===== src/rtl/hazard_stall_ctrl.sv =====
`default_nettype none
// ============================================================================
// Module      : hazard_stall_ctrl
// Description : Pipeline sequencer for the 5-stage MIPS core.
//               - Detects read-after-write hazards between the instruction in
//                 ID and producers in EXE and MEM. Drives ID freeze and bubble.
//               - Flushes IF/ID and ID/EXE when a branch resolves taken.
//               - Holds every pipeline register while MEM waits on a
//                 multi-cycle data memory. A timeout sets a sticky error flag.
//               - Counts the cycles in which freeze is high. The count
//                 saturates.
// Revision    : 1.0 - initial release
// ----------------------------------------------------------------------------
// Optional feature macro: FORWARDING_EN
//   defined   : operand forwarding. Only a load-use pair stalls, and the
//               stall is one bubble. fwd_sel1/fwd_sel2 select the bypass.
//   undefined : full-stall hazard rule. fwd_sel1/fwd_sel2 are tied to 2'b00.
// ----------------------------------------------------------------------------
// Parameters
//   MEM_TIMEOUT : consecutive memory-wait cycles before mem_err sets (>=1)
//   CNT_W       : width of stall_cnt
// Ports
//   clk          in   1      clock, rising edge
//   rst          in   1      synchronous active-high reset
//   id_src1      in   5      ID source register 1
//   id_src2      in   5      ID source register 2 (0 for immediate forms)
//   exe_dst      in   5      EXE-stage destination register
//   exe_wb_en    in   1      EXE-stage instruction writes back
//   exe_mem_r_en in   1      EXE-stage instruction is a load
//   mem_dst      in   5      MEM-stage destination register
//   mem_wb_en    in   1      MEM-stage instruction writes back
//   br_taken     in   1      branch resolved taken in EXE this cycle
//   mem_req      in   1      MEM stage accesses data memory this cycle
//   mem_ready    in   1      data memory completes the access this cycle
//   freeze       out  1      hold PC and the IF/ID register
//   bubble       out  1      ID emits zero control
//   flush        out  1      clear IF/ID and ID/EXE
//   hold_all     out  1      stall every pipeline register
//   fwd_sel1     out  2      operand-1 source: 00 regfile, 01 EXE/MEM, 10 MEM/WB
//   fwd_sel2     out  2      operand-2 source, same encoding
//   mem_err      out  1      sticky memory-timeout flag
//   stall_cnt    out  CNT_W  saturating count of freeze cycles
// ============================================================================
module hazard_stall_ctrl #(
  parameter int MEM_TIMEOUT = 64,
  parameter int CNT_W       = 16
) (
  input  logic             clk,
  input  logic             rst,
  input  logic [4:0]       id_src1,
  input  logic [4:0]       id_src2,
  input  logic [4:0]       exe_dst,
  input  logic             exe_wb_en,
  input  logic             exe_mem_r_en,
  input  logic [4:0]       mem_dst,
  input  logic             mem_wb_en,
  input  logic             br_taken,
  input  logic             mem_req,
  input  logic             mem_ready,
  output logic             freeze,
  output logic             bubble,
  output logic             flush,
  output logic             hold_all,
  output logic [1:0]       fwd_sel1,
  output logic [1:0]       fwd_sel2,
  output logic             mem_err,
  output logic [CNT_W-1:0] stall_cnt
);

  // The wait counter only has to reach MEM_TIMEOUT. It saturates there.
  localparam int                 WCNT_W      = $clog2(MEM_TIMEOUT + 1);
  localparam logic [WCNT_W-1:0]  c_WAIT_MAX  = WCNT_W'(MEM_TIMEOUT);
  localparam logic [WCNT_W-1:0]  c_WAIT_ONE  = WCNT_W'(1);
  localparam logic [CNT_W-1:0]   c_STALL_MAX = '1;

  typedef enum logic [0:0] {
    ST_RUN      = 1'b0,
    ST_MEM_WAIT = 1'b1
  } state_t;

  state_t              r_state;
  logic [WCNT_W-1:0]   r_wait_cnt;
  logic                r_mem_err;
  logic [CNT_W-1:0]    r_stall_cnt;

  state_t              w_state_nxt;
  logic [WCNT_W-1:0]   w_wait_nxt;
  logic                w_hold_all;
  logic                w_err_set;
  logic                w_hazard;
  logic                w_freeze;
  logic [1:0]          w_fwd_sel1;
  logic [1:0]          w_fwd_sel2;

  // A producer matches a source only if it writes back and the register is
  // not $zero. Register 0 never creates a dependency.
  function automatic logic f_match(input logic [4:0] s, input logic [4:0] d,
                                   input logic w);
    return (s != 5'd0) && w && (s == d);
  endfunction

  logic w_m1_exe;
  logic w_m1_mem;
  logic w_m2_exe;
  logic w_m2_mem;

  assign w_m1_exe = f_match(id_src1, exe_dst, exe_wb_en);
  assign w_m1_mem = f_match(id_src1, mem_dst, mem_wb_en);
  assign w_m2_exe = f_match(id_src2, exe_dst, exe_wb_en);
  assign w_m2_mem = f_match(id_src2, mem_dst, mem_wb_en);

`ifdef FORWARDING_EN
  // With bypass paths, only a load in EXE cannot be forwarded in time. That
  // case costs one bubble. EXE/MEM forwarding wins over MEM/WB because it
  // carries the younger value of the register.
  always_comb begin
    w_hazard   = exe_mem_r_en && (w_m1_exe || w_m2_exe);

    w_fwd_sel1 = 2'b00;
    if (w_m1_exe && !exe_mem_r_en) begin
      w_fwd_sel1 = 2'b01;
    end else if (w_m1_mem) begin
      w_fwd_sel1 = 2'b10;
    end

    w_fwd_sel2 = 2'b00;
    if (w_m2_exe && !exe_mem_r_en) begin
      w_fwd_sel2 = 2'b01;
    end else if (w_m2_mem) begin
      w_fwd_sel2 = 2'b10;
    end
  end
`else
  // Without bypass, any pending write to a source register stalls ID until
  // the producer has left MEM. The load flag is not needed in this build.
  logic w_unused_load;
  assign w_unused_load = exe_mem_r_en;

  always_comb begin
    w_hazard   = w_m1_exe || w_m1_mem || w_m2_exe || w_m2_mem;
    w_fwd_sel1 = 2'b00;
    w_fwd_sel2 = 2'b00;
  end
`endif

  // Memory-wait sequencing. The RUN-state request cycle already counts as
  // the first wait cycle, so a timeout of N raises mem_err at the end of the
  // Nth consecutive held cycle.
  always_comb begin
    w_state_nxt = r_state;
    w_wait_nxt  = r_wait_cnt;
    w_hold_all  = 1'b0;
    case (r_state)
      ST_RUN: begin
        if (mem_req && !mem_ready) begin
          w_hold_all  = 1'b1;
          w_state_nxt = ST_MEM_WAIT;
          w_wait_nxt  = c_WAIT_ONE;
        end
      end
      ST_MEM_WAIT: begin
        if (mem_ready) begin
          w_state_nxt = ST_RUN;
          w_wait_nxt  = '0;
        end else begin
          w_hold_all = 1'b1;
          if (r_wait_cnt != c_WAIT_MAX) begin
            w_wait_nxt = r_wait_cnt + c_WAIT_ONE;
          end
        end
      end
      default: begin
        w_state_nxt = ST_RUN;
        w_wait_nxt  = '0;
      end
    endcase
    w_err_set = w_hold_all && (w_wait_nxt == c_WAIT_MAX);
  end

  // Priority: a held pipe ignores the branch because EXE is frozen too. A
  // taken branch discards the wrong-path ID instruction, so stalling it would
  // be pointless.
  assign w_freeze = w_hold_all || (!br_taken && w_hazard);

  assign freeze    = w_freeze;
  assign bubble    = !w_hold_all && !br_taken && w_hazard;
  assign flush     = !w_hold_all && br_taken;
  assign hold_all  = w_hold_all;
  assign fwd_sel1  = w_fwd_sel1;
  assign fwd_sel2  = w_fwd_sel2;
  assign mem_err   = r_mem_err;
  assign stall_cnt = r_stall_cnt;

  always_ff @(posedge clk) begin
    if (rst) begin
      r_state     <= ST_RUN;
      r_wait_cnt  <= '0;
      r_mem_err   <= 1'b0;
      r_stall_cnt <= '0;
    end else begin
      r_state    <= w_state_nxt;
      r_wait_cnt <= w_wait_nxt;
      if (w_err_set) begin
        r_mem_err <= 1'b1;
      end
      if (w_freeze && (r_stall_cnt != c_STALL_MAX)) begin
        r_stall_cnt <= r_stall_cnt + 1'b1;
      end
    end
  end

endmodule
`default_nettype wire


===== config.mk =====
export PLATFORM = ihp-sg13g2
export DESIGN_NAME = hazard_stall_ctrl
export DESIGN_NICKNAME = d
export VERILOG_FILES = /design/src/rtl/hazard_stall_ctrl.sv
export SDC_FILE = /design/constraint.sdc
export NUM_CORES = 1
export LEC_CHECK = 0
export BUFFER_PORTS_ARGS = -buffer_cell sg13g2_buf_4
export CORE_MARGIN = 22
export CORE_UTILIZATION = 50
export DETAILED_ROUTE_END_ITERATION = 10
export PLACE_DENSITY = 0.78
export SYNTH_ARGS = -nofsm -noshare
export SYNTH_HDL_FRONTEND = slang
export SYNTH_SLANG_ARGS = --single-unit

===== constraint.sdc =====
create_clock -name clk -period 1.25 [get_ports clk]
set_input_delay 0.125 -clock clk [delete_from_list [all_inputs] [get_ports clk]]
set_output_delay 0.125 -clock clk [all_outputs]
set_load 0.01 [all_outputs]

; ---- Word level (Yosys, flattened, before mapping)
; Index checks and enable logic that the tools add are counted.
[classes]
add_sub_neg = 2
multipliers = 0
div_mod_pow = 0
order_cmp = 0
eq_ne = 7
n_shift = 0
n_mux = 7
bitwise_logic = 1
reduce_logical = 24
[op_table]
columns = operator, n
row1 = 7-bit 2-to-1 mux, 3
row2 = 5-bit == test, 4
row3 = "16-bit by 1-bit adder with 16-bit output, second input constant", 1
row4 = "16-bit != test, second input constant", 1
row5 = 1-bit logical AND, 15
row6 = 7-bit case mux with 2 select lines, 1
row7 = 5-bit nonzero test, 2
row8 = "7-bit by 1-bit adder with 7-bit output, second input constant", 1
row9 = "7-bit == test, second input constant", 1
row10 = "7-bit != test, second input constant", 1
row11 = 1-bit logical OR, 4
row12 = 1-bit zero test, 3
row13 = 1-bit 2-to-1 mux, 2
row14 = 1-bit case mux with 2 select lines, 1
row15 = 1-bit NOT, 1
[totals]
regBits = 25
latch_bits = 0
mem_bits_rw = 0
mem_bits_ro = 0
in_bits = 28
output_inout_bits = 25
word_cells = 45
mem_count = 0

; ---- Depth between registers and ports, before layout
; Gate-level depths: netlist of the first run.
[logic_depth]
word_depth = 9
ltp_mapped = 8
mapped_depth_nobuf = 6

; ---- Worst setup path after synthesis of the first run
; Ideal clock, no wire load.
[synth_path]
kind = register -> register
start = register r_stall_cnt[2], in the netlist stall_cnt[2]
end = register r_stall_cnt[2], in the netlist stall_cnt[2]
setup_ns = 0.122
t_arrival_ns = 1.258
required_time_ns = 1.128
setup_slack_ns = -0.130
stages_incl_launch_ff = 8
synth_period_minus_slack_ns = 1.380
path_cell_list = dfrbpq_1 -> and4_1 -> nand4_1 -> buf_4 -> nor3_2 -> a221oi_1 -> o21ai_1 -> mux2_1
[synth_via]
elab_chain_len = 2
elab_cells_between_ends = 3
classes_between = add/sub: 1 / eq/ne: 1 / reduce/logical: 1
[synth_lines]
columns = item, line_no
row1 = "start, declared", 84  ; logic [CNT_W-1:0] r_stall_cnt;
row2 = "start signal, assigned", 207  ; r_stall_cnt <= r_stall_cnt + 1'b1;
row3 = "parallel branches: the longest is 2 deep, another holds 16-bit by 1-bit adder with 16-bit output", n/a
; Parallel ways; which one is timed is not known.
; A chain may end at the register's enable or synchronous reset.

; ---- Final worst setup path of the first run
[layout_path]
start = register r_stall_cnt[3], in the netlist stall_cnt[3]
end = register r_stall_cnt[10], in the netlist stall_cnt[10]
; The elaborated chain is that of the path after synthesis.

==> metrics.cfg, run 1 <==
[sta]
finalCritPeriodShare_pct = 108
fin_ws_ns = -0.0954
rsz0062_at_grt = yes
drv_slew = 0
hold_viol = 0
tightest_slew_ns = 0.214
fin_crit_ns = 1.35
fmax_mhz = 743
fin_skew_ns = 0.00688
slew_headroom_pct = 91.5
drv_fanout = 0
final-setup-viol-count = 14

[logic_synthesis]
seq_area_frac_synth_pct = 35.0
synthTopCellsByArea = dfrbpq_1 35%, mux2_1 8.3%, nor2_1 5.6%
synth_top_area_share_pct = 35.0
synth_cells = 243
yosys.area.top_type = dfrbpq_1
synthesis.area_sq_um = 3500
synth_top_flop_cell = dfrbpq_1
yosysWarnings = 1
ys_seq_elements = 25
ys_types = 33
postSynthAreaPerCell_sq_um = 14.4

[drt]
firstDrtPassIters = 4
drt_drc_violations_left = 0
wl_metal3_um = 3610
wl_um = 8400
drt-metal2-wl_um = 4430
vias = 2072
drtIter0Drc = 109
detail-route-antenna-nets = 0
avgViaCountPerCell = 5.55
routedWlPerCell_um = 22.5
metal4_length_um = 361

[cells_and_area]
seq_area_sq_um = 1230
fillCellCount = 299
antennaDiodeCount = 0
layout-drive-gt1-share_pct = 22.3
multi_input_area_sq_um = 2180
final_area_sq_um = 5060
final_nets = 400
layout_common_cells = 50 x buf_4, 50 x buf_1, 26 x nor2_1
area_growth_pct = 44.5

[critical_path]
path_cells = and4_1 -> buf_1 -> and2_1 -> and3_2 -> buf_2 -> nand4_1 -> o21ai_1 -> mux2_1
r2r_cells = 8
cp.arrival_ns = 1.42
slowest_delay_ns = 0.20
slowest_stage = mux2_1
reg2reg_to = stall_cnt[10]
critical_path_class = register to register
required_ns = 1.33
r2r_setup_slack_ns = -0.1
cp-end-kind = register
reg2reg_from = stall_cnt[3]
worstPathMaxFanout = 4
crit_path_start_kind = register

[floorplan]
die_x_um = 128
die_y_um = 128
initial_core_util_pct = 52.8
tapCellCount = 0
core_region_area_sq_um = 6630
rows = 21
dieArea_sq_um = 16300
pin_count = 53

[outcome]
status = finished, violations left
violations = negative setup slack

[worst_hold_path]
worst_hold_path.endpoint = stall_cnt[14]
hold_depth = 3
min_path_type = input port to register
hp-start = rst

[placed_design]
gp_congestion = 0.573
placedInstanceArea_sq_um = 4630
dp_slack_ns = -0.166
portBuffers = 47
hpwl_um = 6380

[grt]
grt_usage_pct = 6.73
grt_remaining_overflow = 0
grt_pass1_wl_um = 12200
antenna_found_initial = 0
first_global_vias = 2010
grt_max_degree = 9

[clock_tree]
cts_tree = built
path_clk_slew_ns = 0.05
numClockSinks = 25
cts-htree-levels = 2
clockRootBuffer = buf_4
clockBufferDepth = 2
insertion_delay_ns = 0.19
cts_made_buffers = 5
hold_buffers = 0

[power]
power_w = 0.00170
leakagePower_nw = 133
vdd_drop_max_mv = 3.20
power_density_nw_per_um2 = 335

[job]
maxCapViolations = 0

## synthesized netlist by cell type, types with 7 or more instances
library cell,count
o21ai_1,13
mux2_1,16
nor2b_1,15
nor2_1,27
nand4_1,7
dfrbpq_1,25
buf_1,12
inv_1,8
xor2_1,10
nor4_1,9
nand2_1,10
nand3_1,14
a21oi_1,11
## power breakdown
group	internal, W	switching [W]
clock	0.000155	0.000180
combinational	0.000136	0.000128
sequential	0.00109	0.00000362
total	0.00138	0.000311
## cell type report
class	instances	share of cell area [%]
tie cells	29	4.16
repair buffers	109	25.7
inverters	8	0.896
clock buffers	5	1.43
clock inverters	3	0.323
flip-flops and latches	25	24.3
multi-input cells	194	43.1
## cell families (layout without fill, tap and decap cells)
kind of cell / Yosys count / count (layout) / share of synthesized area, %
buffers and inverters: 22 / 125 / 4.40
muxes: 16 / 16 / 8.29
AOI/OAI and AO/OA: 38 / 38 / 11.4
xor gates and xnor gates: 16 / 16 / 6.63
and+or+nand+nor: 124 / 124 / 33.9
other: 2 / 29 / 0.414
DFF: 25 / 25 / 35.0
## sequential cells by signal, summed over array words and instances, names as in the netlist
signal / count
mem_err: 1
stall_cnt: 16
r_wait_cnt: 7
r_state: 1
## layer usage
metal	part of all wire [%]	track usage, %	up-vias
Metal5	0	0	-
Metal4	4.3	0	0
Metal3	43	10.6	63
Metal2	53	17.1	891
Metal1	-	-	1118
## through the flow
stage / setup TNS (ns) / hold WS (ns) / std cells / util, %
CTS: -0.862 / 0.153 / 363 / 72.0
floorplan: -0.232 / 0.298 / 270 / -
global route: -1.91 / 0.156 / 373 / 76.4
finish: -0.762 / 0.163 / 373 / 76.4
global placement: -1.68 / 0.340 / 349 / 69.8
detailed placement: -1.98 / 0.346 / 349 / 69.8
## how the worst max path moves through the flow
stage	cells past startpoint	slack (ns)	to	startpoint
final	8	-0.1	stall_cnt[10]	stall_cnt[3]
after global routing	8	-0.16	stall_cnt[2]	stall_cnt[3]
after CTS	8	-0.07	stall_cnt[12]	stall_cnt[0]
after detailed placement	9	-0.17	stall_cnt[2]	id_src1[4]
after global placement	8	-0.15	stall_cnt[2]	id_src1[2]
after floorplan	7	-0.06	stall_cnt[2]	stall_cnt[0]
## repair_timing
item	in CTS	in global routing
endpoints found under the hold margin	0	0
pin swaps	9	23
gates resized for setup	4	27
setup buffers	6	10
setup endpoints to repair	17	18
## worst max-delay path: cells and delay by family, from the launching register on
| kind | cells | cell delay, ns |
|---|---|---|
| AND/OR/NAND/NOR | 4 | 0.56 |
| multiplexers | 1 | 0.20 |
| flip-flops | 1 | 0.19 |
| buffers and inverters | 2 | 0.18 |
| AO/OA/AOI/OAI | 1 | 0.10 |
No activity file was read; power rests on OpenSTA's default activity.
==> inputs of run 2 (changes only) <==
==> config.mk (replaced) <==
export PLATFORM = ihp-sg13g2
export DESIGN_NAME = hazard_stall_ctrl
export DESIGN_NICKNAME = d
export VERILOG_FILES = /design/src/rtl/hazard_stall_ctrl.sv
export SDC_FILE = /design/constraint.sdc
export NUM_CORES = 1
export LEC_CHECK = 0
export BUFFER_PORTS_ARGS = -buffer_cell sg13g2_buf_2
export CELL_PAD_IN_SITES_DETAIL_PLACEMENT = 0
export CELL_PAD_IN_SITES_GLOBAL_PLACEMENT = 1
export CORE_MARGIN = 22
export CORE_UTILIZATION = 45
export DETAILED_ROUTE_END_ITERATION = 10
export PLACE_DENSITY_LB_ADDON = 0.1
export SYNTH_ARGS = -nofsm -noshare
export SYNTH_HDL_FRONTEND = slang
export SYNTH_SLANG_ARGS = --single-unit
==> constraint.sdc (replaced) <==
create_clock -name clk -period 1.72 [get_ports clk]
set_input_delay 0.172 -clock clk [delete_from_list [all_inputs] [get_ports clk]]
set_output_delay 0.172 -clock clk [all_outputs]
set_load 0.01 [all_outputs]
==> metrics.cfg, run 2 (synthesized netlist as in run 1, its figures left out) <==
[cells_and_area]
final_nets = 350
layoutNonFillerInstCount = 323
final_common_cell = buf_2
antennaDiodeCount = 0
area_growth_pct = 19.8
layout-drive-gt1-share_pct = 18.0
layout_common_cells = 50 x buf_2, 27 x nor2_1, 25 x dfrbpq_1, 25 x tiehi, 16 x mux2_1
largest_reg_flops = 16

[clock_tree]
insertion_delay_ns = 0.20
clockRootBuffer = buf_4
cts_setup_buffers = 0
path_clk_slew_ns = 0.05
cts-htree-levels = 2
cts_made_buffers = 5
cts_tree = built
cts_resized = 0
hold_buffers = 0
numClockSinks = 25
clockBufferDepth = 2

[power]
seqPwrFrac_pct = 68.0
p_sw_w = 0.000214
p_comb_share_pct = 11.1
clock_power_share_pct = 20.9
vdd_drop_max_mv = 1.44
power_density_nw_per_um2 = 280
leakagePower_nw = 227
intPower_w = 0.000962
power_w = 0.00118
swShare_pct = 18.2

[critical_path]
cp.arrival_ns = 1.65
cp-end-kind = register
crit_path_start_kind = register
worstPathMaxFanout = 7
critical_path_class = register to register
r2r_cells = 7
required_ns = 1.80

[grt]
grt_pass1_wl_um = 11500
antenna_found_initial = 0
grt_max_degree = 9
first_global_vias = 1865
grt_remaining_overflow = 0
grt_usage_pct = 5.77

[sta]
rsz0062_at_grt = no
drv_fanout = 0
fmax_mhz = 636
whs_ns = 0.232
tightest_slew_ns = 0.417
drv_slew = 0
slew_headroom_pct = 83.4
tns_ns = 0
fin_ws_ns = 0.147
finalCritPeriodShare_pct = 91.5
final-setup-viol-count = 0
hold_viol = 0
fin_skew_ns = 0.00865
fin_crit_ns = 1.57

[floorplan]
die_y_um = 132
initial_core_util_pct = 45.9
rows = 23
dieArea_sq_um = 17500
die_x_um = 132
core_region_area_sq_um = 7640
tapCellCount = 0
pin_count = 53

[outcome]
status = finished, final reports clean

[drt]
wl_um = 7070
vias = 1822
avgViaCountPerCell = 5.64
firstDrtPassIters = 4
metal4_length_um = 140
detail-route-antenna-nets = 0
wl_metal3_um = 2980
routedWlPerCell_um = 21.9
drt-metal2-wl_um = 3950
drt_drc_violations_left = 0
drtIter0Drc = 104

[placed_design]
gp_congestion = 0.530
dp_slack_ns = 0.143
dp_cells = 315
hpwl_um = 5700
portBuffers = 47

[job]
maxCapViolations = 0

[worst_hold_path]
hold_depth = 3
min_path_type = input port to register

==> run 2: cell count changes in the layout (fill, tap and decap cells not counted), moves of 4 or more <==
cell      delta
buf_1       -41
buf_2       +44
buf_4       -45
buf_8        -6
dfrbpq_1     +4
dfrbpq_2     -4
nor4_1       +4
nor4_2       -4
==> run 2: power groups by stage <==
stage / Clock, W / Sequential (W) / Combinational (W)
6_report: 0.000246 / 0.000800 / 0.000131
5_1_grt: 0.000278 / 0.000799 / 0.000147
4_1_cts: 0.000258 / 0.000799 / 0.000130
3_5_place_dp: 0 / 0.000811 / 0.000130
3_3_place_gp: 0 / 0.000811 / 0.000129
2_1_floorplan: 0 / 0.000810 / 0.0000753
==> run 2: per-layer routing <==
| metal | global-route usage (%) | part of all wire [%] |
|---|---|---|
| Metal5 | 0 | 0 |
| Metal4 | 0 | 2.0 |
| Metal3 | 8.78 | 42 |
| Metal2 | 15.1 | 56 |
==> run 2: critical path, cell delays in order (launching register included) <==
cell and delay (ns):
dfrbpq_1 0.24, and4_1 0.19, nand4_1 0.18, buf_1 0.18
nor3_2 0.12, a221oi_1 0.20, o21ai_1 0.16, mux2_1 0.19
==> run 2: final timing paths <==
kind / start / to / slack (ns)
worst min-delay path: rst / stall_cnt[14] / 0.23
worst max-delay path: stall_cnt[0] / stall_cnt[4] / 0.15
worst max register to register: stall_cnt[0] / stall_cnt[4] / 0.15
worst min register to register: mem_err / mem_err / 0.35
==> run 2: final cells by class <==
| class | count | area, sq um |
|---|---|---|
| multi-input combinational | 194 | 2110 |
| clock buffer | 5 | 72.6 |
| sequential | 25 | 1220 |
| clock inverter | 3 | 16.3 |
| inverter | 8 | 43.5 |
| tie | 29 | 210 |
| fill | 462 | 3440 |
| timing repair buffer | 59 | 519 |
==> run 2: through the flow <==
step                util, %  area, sq um
floorplan                 -         3700
global placement       53.8         4110
detailed placement     53.8         4110
CTS                    55.0         4200
global route           55.0         4200
finish                 55.0         4200
==> inputs of run 3 (changes only) <==
==> config.mk (replaced) <==
export PLATFORM = ihp-sg13g2
export DESIGN_NAME = hazard_stall_ctrl
export DESIGN_NICKNAME = d
export VERILOG_FILES = /design/src/rtl/hazard_stall_ctrl.sv
export SDC_FILE = /design/constraint.sdc
export NUM_CORES = 1
export LEC_CHECK = 0
export BUFFER_PORTS_ARGS = -buffer_cell sg13g2_buf_2
export CORE_MARGIN = 22
export CORE_UTILIZATION = 50
export DETAILED_ROUTE_END_ITERATION = 10
export PLACE_DENSITY = 0.78
export SYNTH_ARGS = -nofsm -noshare
export SYNTH_HDL_FRONTEND = slang
export SYNTH_SLANG_ARGS = --single-unit
==> constraint.sdc (replaced) <==
create_clock -name clk -period 1.41 [get_ports clk]
set_input_delay 0.141 -clock clk [delete_from_list [all_inputs] [get_ports clk]]
set_output_delay 0.141 -clock clk [all_outputs]
set_load 0.01 [all_outputs]
==> metrics.cfg, run 3 (synthesized netlist as in run 1, its figures left out) <==
[drt]
avgViaCountPerCell = 5.66
vias = 1926
firstDrtPassIters = 4
drtIter0Drc = 129
detail-route-antenna-nets = 0
routedWlPerCell_um = 21.4
drt_drc_violations_left = 0
wl_um = 7270

[clock_tree]
numClockSinks = 25
clockBufferDepth = 2
insertion_delay_ns = 0.20
cts_made_buffers = 5
cts-htree-levels = 2
path_clk_slew_ns = 0.05
clockRootBuffer = buf_4
hold_buffers = 0
cts_tree = built

[sta]
fmax_mhz = 748
final-setup-viol-count = 0
fin_ws_ns = 0.0735
fin_skew_ns = 0.00588
finalCritPeriodShare_pct = 94.8
tightest_slew_ns = 0.201
drv_fanout = 0
slew_headroom_pct = 92.0
rsz0062_at_grt = yes
whs_ns = 0.161
hold_viol = 0
drv_slew = 0
fin_crit_ns = 1.34

[cells_and_area]
area_growth_pct = 24.9
largest_reg_flops = 16
layout_common_cells = 52 x buf_2, 27 x nor2_1, 25 x dfrbpq_1, 25 x tiehi, 22 x buf_1
final_nets = 367
final_common_cell = buf_2
final_util_pct = 66.0
final_area_sq_um = 4380
fillCellCount = 371
antennaDiodeCount = 0
layout-drive-gt1-share_pct = 19.1
seq_area_sq_um = 1220
multi_input_area_sq_um = 2130

[grt]
grt_max_degree = 9
grt_pass1_wl_um = 11600
antenna_found_initial = 0
grt_remaining_overflow = 0
first_global_vias = 1989
grt_usage_pct = 6.33

[floorplan]
initial_core_util_pct = 52.8
die_y_um = 128
rows = 21
core_region_area_sq_um = 6630
pin_count = 53
die_x_um = 128
tapCellCount = 0
dieArea_sq_um = 16300

[critical_path]
cp.arrival_ns = 1.42
reg2reg_to = stall_cnt[1]
required_ns = 1.49
worstPathMaxFanout = 6
crit_path_start_kind = register
slowest_delay_ns = 0.22
slowest_stage = or4_1
crit_path_frequent_cell = buf_2
critPathLaunch = stall_cnt[3]
critical_path_class = register to register
endpoint = stall_cnt[1]
r2r_setup_slack_ns = 0.07
cp-end-kind = register
path_cells = and4_1 -> nand4_1 -> buf_2 -> or4_1 -> buf_2 -> nand3_1 -> o21ai_1 -> mux2_1
r2r_cells = 8
reg2reg_from = stall_cnt[3]

[placed_design]
portBuffers = 47
hpwl_um = 5820
dp_slack_ns = -0.0534
gp_congestion = 0.565
placedInstanceArea_sq_um = 4210

[power]
vdd_drop_max_mv = 2.31
swShare_pct = 18.2
p_comb_share_pct = 11.9
intPower_w = 0.00118
leakagePower_nw = 154
p_sw_w = 0.000262
power_density_nw_per_um2 = 329
seqPwrFrac_pct = 67.4
clock_power_share_pct = 20.7

[job]
maxCapViolations = 0

[worst_hold_path]
min_path_type = input port to register

[outcome]
status = finished, final reports clean

==> run 3: how the worst min path moves through the flow <==
stage	start	depth (start not counted)	endpoint
5_1_grt	rst	2	r_wait_cnt[6]
3_3_place_gp	mem_err	2	mem_err
2_1_floorplan	r_wait_cnt[3]	2	r_wait_cnt[3]
6_report	rst	2	r_wait_cnt[6]
4_1_cts	rst	2	r_wait_cnt[6]
3_5_place_dp	mem_err	2	mem_err
==> run 3: final cells by class <==
type | count | area share, %
tie | 29 | 4.81
sequential | 25 | 28.0
timing repair buffer | 76 | 15.5
clock buffer | 5 | 1.66
inverter | 8 | 1.04
clock inverter | 3 | 0.373
multi-input combinational | 194 | 48.6
==> run 3: routing by layer <==
metal	track usage (%)	wire [um]	vias up
Metal4	0	198	0
Metal5	0	0	-
Metal3	10.5	3410	38
Metal2	15.5	3660	842
Metal1	-	-	1046
==> run 3: power groups by stage <==
stage,clock network (W),registers (W),logic (W)
floorplan,0,0.000988,0.0000919
global placement,0,0.000985,0.000163
detailed placement,0,0.000985,0.000167
CTS,0.000310,0.000971,0.000168
global route,0.000335,0.000971,0.000192
finish,0.000298,0.000972,0.000171
==> run 3: per-stage QoR <==
stage	setup TNS, ns	total power (W)	cells
after CTS	0	0.00145	336
after detailed placement	-0.178	0.00115	327
after floorplan	0	0.00108	270
after global placement	-0.00879	0.00115	327
final	0	0.00144	340
after global routing	-0.0677	0.00150	340
==> run 3: worst max-delay path: cells and delay by family, from the launching register on <==
| kind | cells | cell delay, ns |
|---|---|---|
| simple gates | 4 | 0.54 |
| buf+inv | 2 | 0.25 |
| flops | 1 | 0.19 |
| mux | 1 | 0.16 |
| compound gates | 1 | 0.09 |
==> run 3: what timing repair did <==
item,CTS,global route
setup endpoints to repair,4,17
pin swaps,0,10
gates resized for setup,1,8
setup buffers,1,4
endpoints found under the hold margin,0,0
gates cloned,0,0
